===== src/rtl/riscv_pkg.sv =====
// Shared RISC-V core definitions: memory geometry, data width
// and the instruction-memory loader state encoding.
package riscv_pkg;

    localparam int IMEM_DEPTH  = 64;
    localparam int IMEM_ADDR_W = 6;
    localparam int XLEN        = 32;

    typedef logic [2:0] ldr_state_t;

    localparam ldr_state_t HDR_LO = 3'd0;
    localparam ldr_state_t HDR_HI = 3'd1;
    localparam ldr_state_t LOAD   = 3'd2;
    localparam ldr_state_t FLUSH  = 3'd3;
    localparam ldr_state_t DONE   = 3'd4;
    localparam ldr_state_t ERR    = 3'd5;

endpackage


===== src/rtl/byte_word_packer.sv =====
// Assembles little-endian bytes into a 32-bit word and pulses
// word_ready_o on the strobe that delivers the fourth byte.
module byte_word_packer
    import riscv_pkg::*;
(
    input  logic            clk,
    input  logic            clear_i,
    input  logic            strobe_i,
    input  logic [1:0]      byte_idx_i,
    input  logic [7:0]      in_data_i,
    output logic [XLEN-1:0] word_o,
    output logic            word_ready_o
);

    logic [XLEN-1:0] word_q;
    logic [XLEN-1:0] word_d;

    // The completing byte is merged combinationally so the word is
    // whole in the same cycle as word_ready_o.
    always_comb begin
        word_d = word_q;
        if (strobe_i) begin
            word_d[8*byte_idx_i +: 8] = in_data_i;
        end
    end

    always_ff @(posedge clk) begin
        if (clear_i) begin
            word_q <= '0;
        end else begin
            word_q <= word_d;
        end
    end

    assign word_o       = word_d;
    assign word_ready_o = strobe_i && (byte_idx_i == 2'd3);

endmodule


===== src/rtl/imem_program_loader.sv =====
// Streams a length-prefixed program into instruction memory and
// holds the core in reset until the last word has been written.
module imem_program_loader
    import riscv_pkg::*;
#(
    parameter int DEPTH  = IMEM_DEPTH,
    parameter int ADDR_W = IMEM_ADDR_W
) (
    input  logic              clk,
    input  logic              areset,
    input  logic              in_valid,
    input  logic [7:0]        in_data,
    output logic              in_ready,
    output logic              imem_we,
    output logic [ADDR_W-1:0] imem_addr,
    output logic [XLEN-1:0]   imem_wdata,
    output logic              core_run,
    output logic              done,
    output logic              err
);

    ldr_state_t        state_q, state_d;
    logic [15:0]       len_q, len_d;
    logic [15:0]       word_cnt_q, word_cnt_d;
    logic [1:0]        byte_idx_q, byte_idx_d;
    logic              in_ready_q, in_ready_d;
    logic              imem_we_q;
    logic [ADDR_W-1:0] imem_addr_q;
    logic [XLEN-1:0]   imem_wdata_q;

    logic              accept;
    logic              pk_strobe;
    logic [XLEN-1:0]   pk_word;
    logic              pk_ready;

    assign accept    = in_valid && in_ready_q;
    assign pk_strobe = accept && (state_q == LOAD);

    byte_word_packer u_packer (
        .clk          (clk),
        .clear_i      (areset),
        .strobe_i     (pk_strobe),
        .byte_idx_i   (byte_idx_q),
        .in_data_i    (in_data),
        .word_o       (pk_word),
        .word_ready_o (pk_ready)
    );

    always_ff @(posedge clk) begin
        if (areset) begin
            state_q    <= HDR_LO;
            len_q      <= '0;
            word_cnt_q <= '0;
            byte_idx_q <= '0;
        end else begin
            state_q    <= state_d;
            len_q      <= len_d;
            word_cnt_q <= word_cnt_d;
            byte_idx_q <= byte_idx_d;
        end
    end

    always_comb begin
        state_d    = state_q;
        len_d      = len_q;
        word_cnt_d = word_cnt_q;
        byte_idx_d = byte_idx_q;
        unique case (state_q)
            HDR_LO: begin
                if (accept) begin
                    len_d[7:0] = in_data;
                    state_d    = HDR_HI;
                end
            end
            HDR_HI: begin
                if (accept) begin
                    len_d[15:8] = in_data;
                    if (len_d == 16'd0) begin
                        state_d = DONE;
                    end else if (len_d > 16'(DEPTH)) begin
                        state_d = ERR;
                    end else begin
                        state_d = LOAD;
                    end
                end
            end
            LOAD: begin
                if (accept) begin
                    byte_idx_d = byte_idx_q + 2'd1;
                    if (pk_ready) begin
                        word_cnt_d = word_cnt_q + 16'd1;
                        if (word_cnt_q == len_q - 16'd1) begin
                            state_d = FLUSH;
                        end
                    end
                end
            end
            FLUSH:   state_d = DONE;
            default: state_d = state_q;
        endcase
    end

    // Registered ready keeps in_ready low in the cycle after reset.
    always_comb begin
        in_ready_d = (state_d == HDR_LO) || (state_d == HDR_HI) ||
                     (state_d == LOAD);
    end

    always_ff @(posedge clk) begin
        if (areset) begin
            in_ready_q   <= 1'b0;
            imem_we_q    <= 1'b0;
            imem_addr_q  <= '0;
            imem_wdata_q <= '0;
        end else begin
            in_ready_q <= in_ready_d;
            imem_we_q  <= pk_ready;
            if (pk_ready) begin
                imem_addr_q  <= word_cnt_q[ADDR_W-1:0];
                imem_wdata_q <= pk_word;
            end
        end
    end

    always_comb begin
        in_ready   = in_ready_q;
        imem_we    = imem_we_q;
        imem_addr  = imem_addr_q;
        imem_wdata = imem_wdata_q;
        done       = (state_q == DONE);
        core_run   = (state_q == DONE);
        err        = (state_q == ERR);
    end

endmodule


===== config.mk =====
export PLATFORM = ihp-sg13g2
export DESIGN_NAME = imem_program_loader
export DESIGN_NICKNAME = d
export VERILOG_FILES = /design/src/rtl/riscv_pkg.sv /design/src/rtl/byte_word_packer.sv /design/src/rtl/imem_program_loader.sv
export SDC_FILE = /design/constraint.sdc
export NUM_CORES = 1
export LEC_CHECK = 0
export BUFFER_PORTS_ARGS = -buffer_cell sg13g2_buf_4
export CAP_MARGIN = 20
export CORE_ASPECT_RATIO = 0.9
export CORE_MARGIN = 25
export CORE_UTILIZATION = 45
export DETAILED_ROUTE_END_ITERATION = 6
export PLACE_DENSITY_LB_ADDON = 0.08
export REMOVE_ABC_BUFFERS = 1
export SKIP_LAST_GASP = 1
export SYNTH_ARGS = -nofsm -noshare
export SYNTH_HDL_FRONTEND = slang
export SYNTH_SLANG_ARGS = --single-unit

===== constraint.sdc =====
create_clock -name clk -period 3.7 [get_ports clk]
set_input_delay 0.555 -clock clk [delete_from_list [all_inputs] [get_ports clk]]
set_output_delay 0.555 -clock clk [all_outputs]
set_load 0.05 [all_outputs]

==> metrics, run 1 <==
status=finished with violations; failing checks=max-fanout violations; clock buffer depth=2; die area=37400 um^2; Syn Area/Cell=16.2 um^2; crit path capture=state_q[0]$_SDFF_PP0_; VDD IR max=4.27 mV; worst-path fanout max=8; vias in the first global route=4032; pins over their fanout limit=1; DR vias/cell=5.29; Post-DP Area=10500 um^2; reg2reg path depth=7; Net Sw Power=0.403 mW; commonest cells after routing, fill and taps aside=155 x nand2_1, 101 x dfrbpq_1, 101 x tiehi, 85 x a21oi_1, 53 x buf_4; register area=4950 um^2; Least-Margin Pin Slew=0.342 ns; routed len/inst=22.9 um; RSZ-0062 raised after global routing=false; LEAKAGE=598 nW; reg-to-reg slack, setup=1.95 ns; Sequential Power Share=57.8%; FF+latch count, synth=101; Max Freq=0.566 GHz; cell internal pwr=2.18 mW; most frequent CP cell=buf_1; clk sinks=101; dpl ws=1.60 ns; initial antenna violation count=0; worst-skew pair later-pin latency=0.30 ns; DRC violations left=0; clock-pin slew on the worst setup and hold paths=0.03 ns; number of setup violations in the final report=0; crit path capture type=register; crit path DAT=1.94 ns; core region area=19900 um^2; worst min path class=reg2reg; Post-CTS Setup Bufs=0; Final WS setup=1.93 ns; reg-to-reg endpoint=state_q[0]$_SDFF_PP0_; fin nets=734; post-layout min period=1.77 ns; Syn. warnings=1; Total Power=2.59 mW; GR Overflow Total=0; RD Place Congestion=0.474; max-slew violations=0; Yosys cell types=33; Root Buffer=buf_8; CP Launch Point=in_valid; Post-CTS Hold Fix Bufs=0; crit-path cells=buf_4 -> and2_1 -> nand4_1 -> buf_1 -> buf_1 -> nor3_1 -> and4_1 -> a21o_1; DP Wirelength=12800 um; IO buf count=53; Setup Skew=0.0105 ns; Area Overhead vs Synth=22.4%; Util after Layout=56.9%; clock share of power=38.1%; Final Hold Fails=0; share of cells above drive strength 1=10.7%; cell count after placement=704; largest net degree at the start of global routing=17; PostCTS Resize Cnt=0; crit-path leading delay family=simple AND/OR/NAND/NOR gates; R2R Path Start=state_q[1]$_SDFF_PP0_; worst hold slack=0.292 ns; CP startpoint kind=input pin; number of buffers created by CTS=17; num tapcells=0; CTS tree=built; Logic pwr share=4.2%; drt first pass iters=4; slew margin rel.=86.4%; CP Depth=8; Non-Filler Instances=732; fillers=1078; Vias=3869; Rows=35; Post-Synthesis Cells=570; Seq/Total Area, Yosys=53.6%; Starting Density=46.5%; pwr dens=229 nW/um^2; Die Span X=201 um; setup tns final=0 ns; critical path class=in2reg; critical path data required time=3.87 ns; multi-input logic area=3770 um^2; Sw Ratio=15.6%; final instance area=11300 um^2; Worst path slowest cell=nand4_1; most common cell after layout, fill and taps aside=nand2_1; max-cap viol count=0; # IOs=54; H-tree Lvls=4; first-pass GRT wire length=26700 um; ANT nets after route=0; WL final=16800 um; Worst Path Buf+Inv=3; CP peak stage delay=0.34 ns; Die Y-Extent=186 um; antenna diode count=0; Syn Std Cell Area=9240 um^2; Top FF cell, synth=dfrbpq_1; Final Cycle Share=47.8%; initial drt markers=154; total track usage=6.27%
## area by class of cell
| class | count | area share (%) |
|---|---|---|
| Clock buffer | 17 | 6.63 |
| Clock inverter | 11 | 0.530 |
| Inverter | 8 | 0.385 |
| Multi-Input combinational cell | 409 | 33.3 |
| Sequential cell | 101 | 43.8 |
| Tie cell | 101 | 6.48 |
| Timing Repair Buffer | 85 | 8.86 |
## cells in the mapped netlist, types with 2 or more instances
cell | instances | area (um^2)
nand2b_1 | 2 | 18.1
o21ai_1 | 3 | 27.2
and2_1 | 5 | 45.4
xnor2_1 | 12 | 174
buf_8 | 3 | 70.8
a22oi_1 | 2 | 21.7
nand3_1 | 14 | 127
a21o_1 | 6 | 76.2
buf_1 | 33 | 240
nand3b_1 | 7 | 88.9
nor2_1 | 39 | 283
and3_1 | 5 | 63.5
nor2b_1 | 15 | 136
nand4_1 | 6 | 65.3
dfrbpq_1 | 101 | 4950
nand2_1 | 155 | 1120
a21oi_1 | 85 | 771
nor2b_2 | 2 | 25.4
inv_1 | 8 | 43.5
nor4_2 | 4 | 87.1
buf_4 | 4 | 58.1
mux2_1 | 6 | 109
nor3_1 | 10 | 90.7
nor3_2 | 2 | 32.7
buf_2 | 11 | 99.8
or3_1 | 2 | 25.4
nor4_1 | 3 | 32.7
and4_1 | 5 | 72.6
xor2_1 | 16 | 232
## how the worst min path moves through the flow
stage | cells after the start | slack, ns | to | startpoint
after global placement | 2 | 0.28 | imem_wdata[13]$_SDFFE_PP0P_ | u_packer.word_q[13]$_SDFF_PP0_
after global routing | 2 | 0.30 | imem_wdata[4]$_SDFFE_PP0P_ | u_packer.word_q[4]$_SDFF_PP0_
final | 2 | 0.29 | imem_wdata[7]$_SDFFE_PP0P_ | u_packer.word_q[7]$_SDFF_PP0_
after detailed placement | 2 | 0.29 | imem_wdata[4]$_SDFFE_PP0P_ | u_packer.word_q[4]$_SDFF_PP0_
after CTS | 2 | 0.29 | imem_wdata[4]$_SDFFE_PP0P_ | u_packer.word_q[4]$_SDFF_PP0_
after floorplan | 2 | 0.27 | imem_wdata[0]$_SDFFE_PP0P_ | u_packer.word_q[0]$_SDFF_PP0_
## routing by layer
metal	GRT usage [%]	wire, um	vias to the layer above
Metal1	-	-	2166
Metal2	15.6	9200	1675
Metal3	10.1	7420	28
Metal4	0	177	0
Metal5	0	0	-
## cells by family after synthesis
kind of cell / Yosys count / share of synthesized area [%]
other: 1 / 0.0786
buffers and inverters: 59 / 5.54
AO/OA/AOI/OAI: 97 / 9.86
XOR/XNOR: 28 / 4.40
flip-flops: 101 / 53.6
AND/OR/NAND/NOR: 278 / 25.4
multiplexers: 6 / 1.18
## power by group through the flow
stage	logic, mW	registers (mW)	clock network, mW
global placement	0.104	1.51	0
detailed placement	0.106	1.51	0
finish	0.108	1.49	0.985
CTS	0.106	1.49	1.00
floorplan	0.0602	1.51	0
global route	0.120	1.49	1.04
## tightest hold or removal path, delay by kind of cell (launching register included)
family	cells	cell delay, ns
flip-flops	1	0.18
AO/OA/AOI/OAI	1	0.05
AND/OR/NAND/NOR	1	0.03
## flip-flops by register name (all words and copies together), names as in the netlist
register,count
imem_wdata,32
u_packer.word_q,24
len_q,16
word_cnt_q,16
imem_addr,6
state_q,3
byte_idx_q,2
imem_we,1
in_ready,1
Power figures use the tool's default switching activity.
==> run 2: changes to the inputs <==
clock period = 1.85 ns   (was 3.7 ns; I/O delays follow)
==> run 2 against run 1 <==
The flow still finishes with violations (max-fanout violations). Sequential share of layout area decreased by 0.091 points. Via count is 2.8% higher. Total power up 100%. Critical path type is now reg2reg. Largest cell class unchanged. Largest power group unchanged. Highest routed layer unchanged.
==> metrics, run 2 (same netlist as run 1, synthesis figures left out) <==
core region area=19900 um^2 (unchanged); cell count after placement=707 (was 704); clock-pin slew on the worst setup and hold paths=0.03 ns (about the same); drt first pass iters=4 (unchanged); CP peak stage delay=0.40 ns (was 0.34 ns); vias in the first global route=4163 (was 4032); worst-path fanout max=8 (unchanged); number of buffers created by CTS=17 (unchanged); Max Freq=0.616 GHz; reg-to-reg endpoint=state_q[0]$_SDFF_PP0_ (unchanged); largest net degree at the start of global routing=17 (unchanged); Starting Density=46.5% (unchanged); reg-to-reg slack, setup=0.23 ns (was 1.95 ns); die area=37400 um^2 (unchanged); Final Hold Fails=0 (unchanged); fin nets=737 (was 734); DRC violations left=0 (unchanged); slew margin rel.=83.1% (was 86.4%); Vias=3976 (was 3869); status=finished with violations (unchanged); hold_sp=in_data[3] (was u_packer.word_q[7]$_SDFF_PP0_); max-cap viol count=0 (unchanged); max reg flops=32 (unchanged); critical path class=reg2reg (was in2reg); Post-CTS Hold Fix Bufs=0 (unchanged); most common cell after layout, fill and taps aside=nand2_1 (unchanged); # IOs=54 (unchanged); Area Overhead vs Synth=22.7% (was 22.4%); num tapcells=0 (unchanged); Least-Margin Pin Slew=0.425 ns (was 0.342 ns); post-layout min period=1.62 ns; Rows=35 (unchanged); share of cells above drive strength 1=10.7% (about the same); initial antenna violation count=0 (unchanged); reg2reg path depth=6 (was 7); crit path capture type=register (unchanged); GR Overflow Total=0 (unchanged); Setup Skew=0.00396 ns (was 0.0105 ns); Final Cycle Share=87.7%; setup tns final=0 ns (unchanged); worst-skew pair later-pin latency=0.30 ns (about the same); failing checks=max-fanout violations (unchanged); dpl ws=0.191 ns (was 1.60 ns); fillers=1131 (was 1078); number of setup violations in the final report=0 (unchanged); initial drt markers=163 (was 154); Non-Filler Instances=735 (was 732); IO buf count=53 (unchanged); Hold EP=u_packer.word_q[19]$_SDFF_PP0_ (was imem_wdata[7]$_SDFFE_PP0P_); Final WS setup=0.227 ns (was 1.93 ns); CP startpoint kind=register (was input pin); ANT nets after route=0 (unchanged); CTS tree=built (unchanged); crit path DAT=1.80 ns (was 1.94 ns); DP Wirelength=12900 um (was 12800 um); Post-CTS Setup Bufs=0 (unchanged); first-pass GRT wire length=27200 um (was 26700 um); routed len/inst=23.1 um (was 22.9 um); max-slew violations=0 (unchanged); routed wl Metal3=7530 um (was 7420 um); DR vias/cell=5.41 (was 5.29); Worst Hold Path Cells=3 (was 2); Die Span X=201 um (unchanged); pwr dens=457 nW/um^2 (was 229 nW/um^2); LEAKAGE=582 nW (was 598 nW); critical path data required time=2.03 ns (was 3.87 ns); Worst path slowest cell=nand4_1 (unchanged); total track usage=6.36% (was 6.27%); Detail Route Metal4 WL=113 um (was 177 um); RSZ-0062 raised after global routing=false (unchanged); R2R Path Start=state_q[1]$_SDFF_PP0_ (unchanged); RD Place Congestion=0.480 (was 0.474); commonest cells after routing, fill and taps aside=155 x nand2_1, 101 x dfrbpq_1, 101 x tiehi, 85 x a21oi_1, 53 x buf_4 (unchanged); clk sinks=101 (unchanged); pins over their fanout limit=1 (unchanged); antenna diode count=0 (unchanged); clock buffer depth=2 (unchanged); VDD IR max=5.56 mV (was 4.27 mV); Root Buffer=buf_8 (unchanged); Die Y-Extent=186 um (unchanged); WL final=17000 um (was 16800 um); worst min path class=in2reg (was reg2reg); H-tree Lvls=4 (unchanged); PostCTS Resize Cnt=0 (unchanged); crit-path cells=nor2b_2 -> nand4_1 -> buf_1 -> nor3_1 -> and4_1 -> a21o_1 (was buf_4 -> and2_1 -> nand4_1 -> buf_1 -> buf_1 -> nor3_1 -> and4_1 -> a21o_1); DRT Metal2 WL=9360 um (was 9200 um)
[run 2: power breakdown]
| group | internal (mW) | switching [mW] | total, mW |
|---|---|---|---|
| Combinational | 0.0786 | 0.137 | 0.215 |
| Sequential | 2.97 | 0.0118 | 2.99 |
| Clock | 1.31 | 0.664 | 1.98 |
| Total | 4.36 | 0.812 | 5.18 |
[run 2: area by class of cell]
class                   count  area (um^2)  area share (%)
clock inverters            11         59.9           0.529
repair buffers             88         1030            9.05
multi-input cells         409         3770            33.3
inverters                   8         43.5           0.384
clock buffers              17          749            6.62
flip-flops and latches    101         4950            43.7
tie cells                 101          733            6.47
[run 2: routing by layer]
metal	up-vias	global-route usage (%)	share of wire [%]
Metal5	-	0	0
Metal3	35	10.2	44
Metal1	2173	-	-
Metal4	0	0.0239	0.66
Metal2	1768	15.9	55
[run 2: metrics by stage]
| stage | cell area, um^2 | util, % | hold slack [ns] | total power, mW |
|---|---|---|---|---|
| after floorplan | 9490 | - | 0.266 | 3.13 |
| after global placement | 10500 | 52.9 | 0.284 | 3.22 |
| after detailed placement | 10500 | 52.9 | 0.286 | 3.23 |
| after CTS | 11300 | 57.0 | 0.177 | 5.21 |
| after global routing | 11300 | 57.0 | 0.184 | 5.32 |
| final | 11300 | 57.0 | 0.194 | 5.18 |
[run 2: worst max-delay path: cells and delay by family, from the launching register on]
| family | cells | cell delay, ns |
|---|---|---|
| AND/OR/NAND/NOR | 4 | 0.90 |
| flip-flops | 1 | 0.27 |
| AO/OA/AOI/OAI | 1 | 0.11 |
| buffers and inverters | 1 | 0.24 |
[run 2: worst max path at each step]
stage | from | to | slack [ns]
5_1_grt | state_q[1]$_SDFF_PP0_ | word_cnt_q[7]$_SDFFE_PP0P_ | 0.11
4_1_cts | state_q[1]$_SDFF_PP0_ | state_q[0]$_SDFF_PP0_ | 0.24
3_3_place_gp | in_valid | state_q[0]$_SDFF_PP0_ | 0.22
3_5_place_dp | in_valid | state_q[0]$_SDFF_PP0_ | 0.19
6_report | state_q[1]$_SDFF_PP0_ | state_q[0]$_SDFF_PP0_ | 0.23
2_1_floorplan | in_ready$_SDFF_PP0_ | word_cnt_q[7]$_SDFFE_PP0P_ | -0.51
==> run 3: changes to the inputs <==
CELL_PAD_IN_SITES_DETAIL_PLACEMENT = 1   (was not set)
CELL_PAD_IN_SITES_GLOBAL_PLACEMENT = 1   (was not set)
PLACE_DENSITY = 0.87   (was not set)
PLACE_DENSITY_LB_ADDON = not set   (was 0.08)
==> run 3 against run 2 <==
The flow still finishes with violations (max-fanout violations). Utilization is 0.064 points lower. Clock power hardly changed. Cell count is 0.27% lower. Clock-buffer cell count stayed put. Maximum frequency is 1.8% lower. Sequential power hardly changed. Wire length is 14% higher. Largest power group unchanged.
==> metrics, run 3 (same netlist as run 1, synthesis figures left out) <==
Worst path slowest cell=nand4_1 (unchanged); CP peak stage delay=0.37 ns (was 0.40 ns); Die Y-Extent=186 um (unchanged); Die Span X=201 um (unchanged); pwr dens=457 nW/um^2 (about the same); max-slew violations=0 (unchanged); fin nets=735 (was 737); number of buffers created by CTS=17 (unchanged); Metal4 global-route usage=0.108% (was 0.0239%); total track usage=7.19% (was 6.36%); crit path DAT=1.82 ns (was 1.80 ns); Post-CTS Setup Bufs=0 (unchanged); DP Wirelength=15000 um (was 12900 um); H-tree Lvls=4 (unchanged); Final Cycle Share=89.3% (was 87.7%); Final Hold Fails=0 (unchanged); max-cap viol count=0 (unchanged); vias in the first global route=4425 (was 4163); post-layout min period=1.65 ns (was 1.62 ns); Least-Margin Pin Slew=0.383 ns (was 0.425 ns); Area Overhead vs Synth=22.5% (was 22.7%); num tapcells=0 (unchanged); Metal3 usage in global routing=10.7% (was 10.2%); crit path capture type=register (unchanged); max reg flops=32 (unchanged); worst-skew pair later-pin latency=0.30 ns (about the same); final instance area=11300 um^2 (about the same); Sw Ratio=15.6% (was 15.7%); slew margin rel.=84.7% (was 83.1%); crit-path cells=nor2b_2 -> nand4_1 -> nor2_1 -> nand3_1 -> xor2_1 -> nor2_1 (was nor2b_2 -> nand4_1 -> buf_1 -> nor3_1 -> and4_1 -> a21o_1); Post-DP Area=10500 um^2 (about the same); Net Sw Power=0.810 mW (was 0.812 mW); initial drt markers=207 (was 163); clock-pin slew on the worst setup and hold paths=0.03 ns (about the same); largest net degree at the start of global routing=17 (unchanged); GR Overflow Total=0 (unchanged); DR vias/cell=5.57 (was 5.41); failing checks=max-fanout violations (unchanged); routed len/inst=26.4 um (was 23.1 um); LEAKAGE=515 nW (was 582 nW); PostCTS Resize Cnt=0 (unchanged); ANT nets after route=0 (unchanged); pins over their fanout limit=1 (unchanged); drt first pass iters=4 (unchanged); cell internal pwr=4.37 mW (was 4.36 mW); Logic pwr share=4.1% (was 4.2%); Non-Filler Instances=733 (was 735); worst min path class=in2reg (unchanged); DRC violations left=0 (unchanged); Post-CTS Hold Fix Bufs=0 (unchanged); worst-path fanout max=8 (unchanged); Root Buffer=buf_8 (unchanged); status=finished with violations (unchanged); cell count after placement=705 (was 707); RSZ-0062 raised after global routing=false (unchanged); WL final=19300 um (was 17000 um); antenna diode count=0 (unchanged); number of setup violations in the final report=0 (unchanged); fillers=1358 (was 1131); RD Place Congestion=0.486 (was 0.480); IO buf count=53 (unchanged); Max Freq=0.605 GHz (was 0.616 GHz); GR Metal2 Demand/Resource=18.9% (was 15.9%); clk sinks=101 (unchanged); Vias=4082 (was 3976); CTS tree=built (unchanged); VDD IR max=6.63 mV (was 5.56 mV); share of cells above drive strength 1=10.9% (was 10.7%); critical path class=reg2reg (unchanged); Rows=35 (unchanged); clock share of power=38.1% (was 38.2%); CP startpoint kind=register (unchanged); commonest cells after routing, fill and taps aside=155 x nand2_1, 101 x dfrbpq_1, 101 x tiehi, 85 x a21oi_1, 53 x buf_4 (unchanged); # IOs=54 (unchanged); Sequential Power Share=57.7% (about the same); most frequent CP cell=nor2_1; most common cell after layout, fill and taps aside=nand2_1 (unchanged); first-pass GRT wire length=30400 um (was 27200 um); Setup Skew=0.00729 ns (was 0.00396 ns); Starting Density=46.5% (unchanged); critical path data required time=2.02 ns (was 2.03 ns); core region area=19900 um^2 (unchanged); initial antenna violation count=0 (unchanged); clock buffer depth=2 (unchanged); die area=37400 um^2 (unchanged); gr busiest metal=Metal2 (unchanged)
==> run 3: area by class of cell <==
cell class / instances / area [um^2] / area share [%]
Tie cell: 101 / 733 / 6.48
Inverter: 8 / 43.5 / 0.385
Clock inverter: 11 / 59.9 / 0.529
Multi-Input combinational cell: 409 / 3770 / 33.3
Clock buffer: 17 / 749 / 6.62
Timing Repair Buffer: 86 / 1010 / 8.95
Sequential cell: 101 / 4950 / 43.7
==> run 3: final timing paths <==
check                                 from                             to  slack, ns  cells after the start
max                  state_q[1]$_SDFF_PP0_     word_cnt_q[7]$_SDFFE_PP0P_       0.20                      6
min reg2reg  u_packer.word_q[3]$_SDFF_PP0_     imem_wdata[3]$_SDFFE_PP0P_       0.30                      2
min                                 areset  u_packer.word_q[7]$_SDFF_PP0_       0.14                      2
max reg2reg          state_q[1]$_SDFF_PP0_     word_cnt_q[7]$_SDFFE_PP0P_       0.20                      6
==> run 3: power groups by stage <==
| stage | logic [mW] | registers [mW] | clock network, mW |
|---|---|---|---|
| after floorplan | 0.120 | 3.01 | 0 |
| after global placement | 0.201 | 3.01 | 0 |
| after detailed placement | 0.208 | 3.02 | 0 |
| after CTS | 0.209 | 2.99 | 2.00 |
| after global routing | 0.238 | 2.99 | 2.09 |
| final | 0.214 | 2.99 | 1.97 |
==> run 3: worst max-delay path, delay by kind of cell (launching register included) <==
kind,cells,cell delay (ns)
XOR/XNOR,1,0.14
flip-flops,1,0.28
AND/OR/NAND/NOR,5,1.09
==> run 3: metal layers <==
| metal | wire [um] | vias up |
|---|---|---|
| Metal5 | 0 | - |
| Metal4 | 397 | 2 |
| Metal3 | 8030 | 54 |
| Metal1 | - | 2172 |
| Metal2 | 10900 | 1854 |
==> run 3: stage by stage <==
step / setup slack [ns] / setup TNS, ns / util [%] / total power [mW] / hold WS [ns]
after floorplan: -0.509 / -7.26 / - / 3.13 / 0.266
after global placement: 0.277 / 0 / 52.9 / 3.22 / 0.282
after detailed placement: 0.227 / 0 / 52.9 / 3.22 / 0.288
after CTS: 0.200 / 0 / 56.9 / 5.20 / 0.125
after global routing: 0.0259 / 0 / 56.9 / 5.31 / 0.115
final: 0.198 / 0 / 56.9 / 5.18 / 0.142
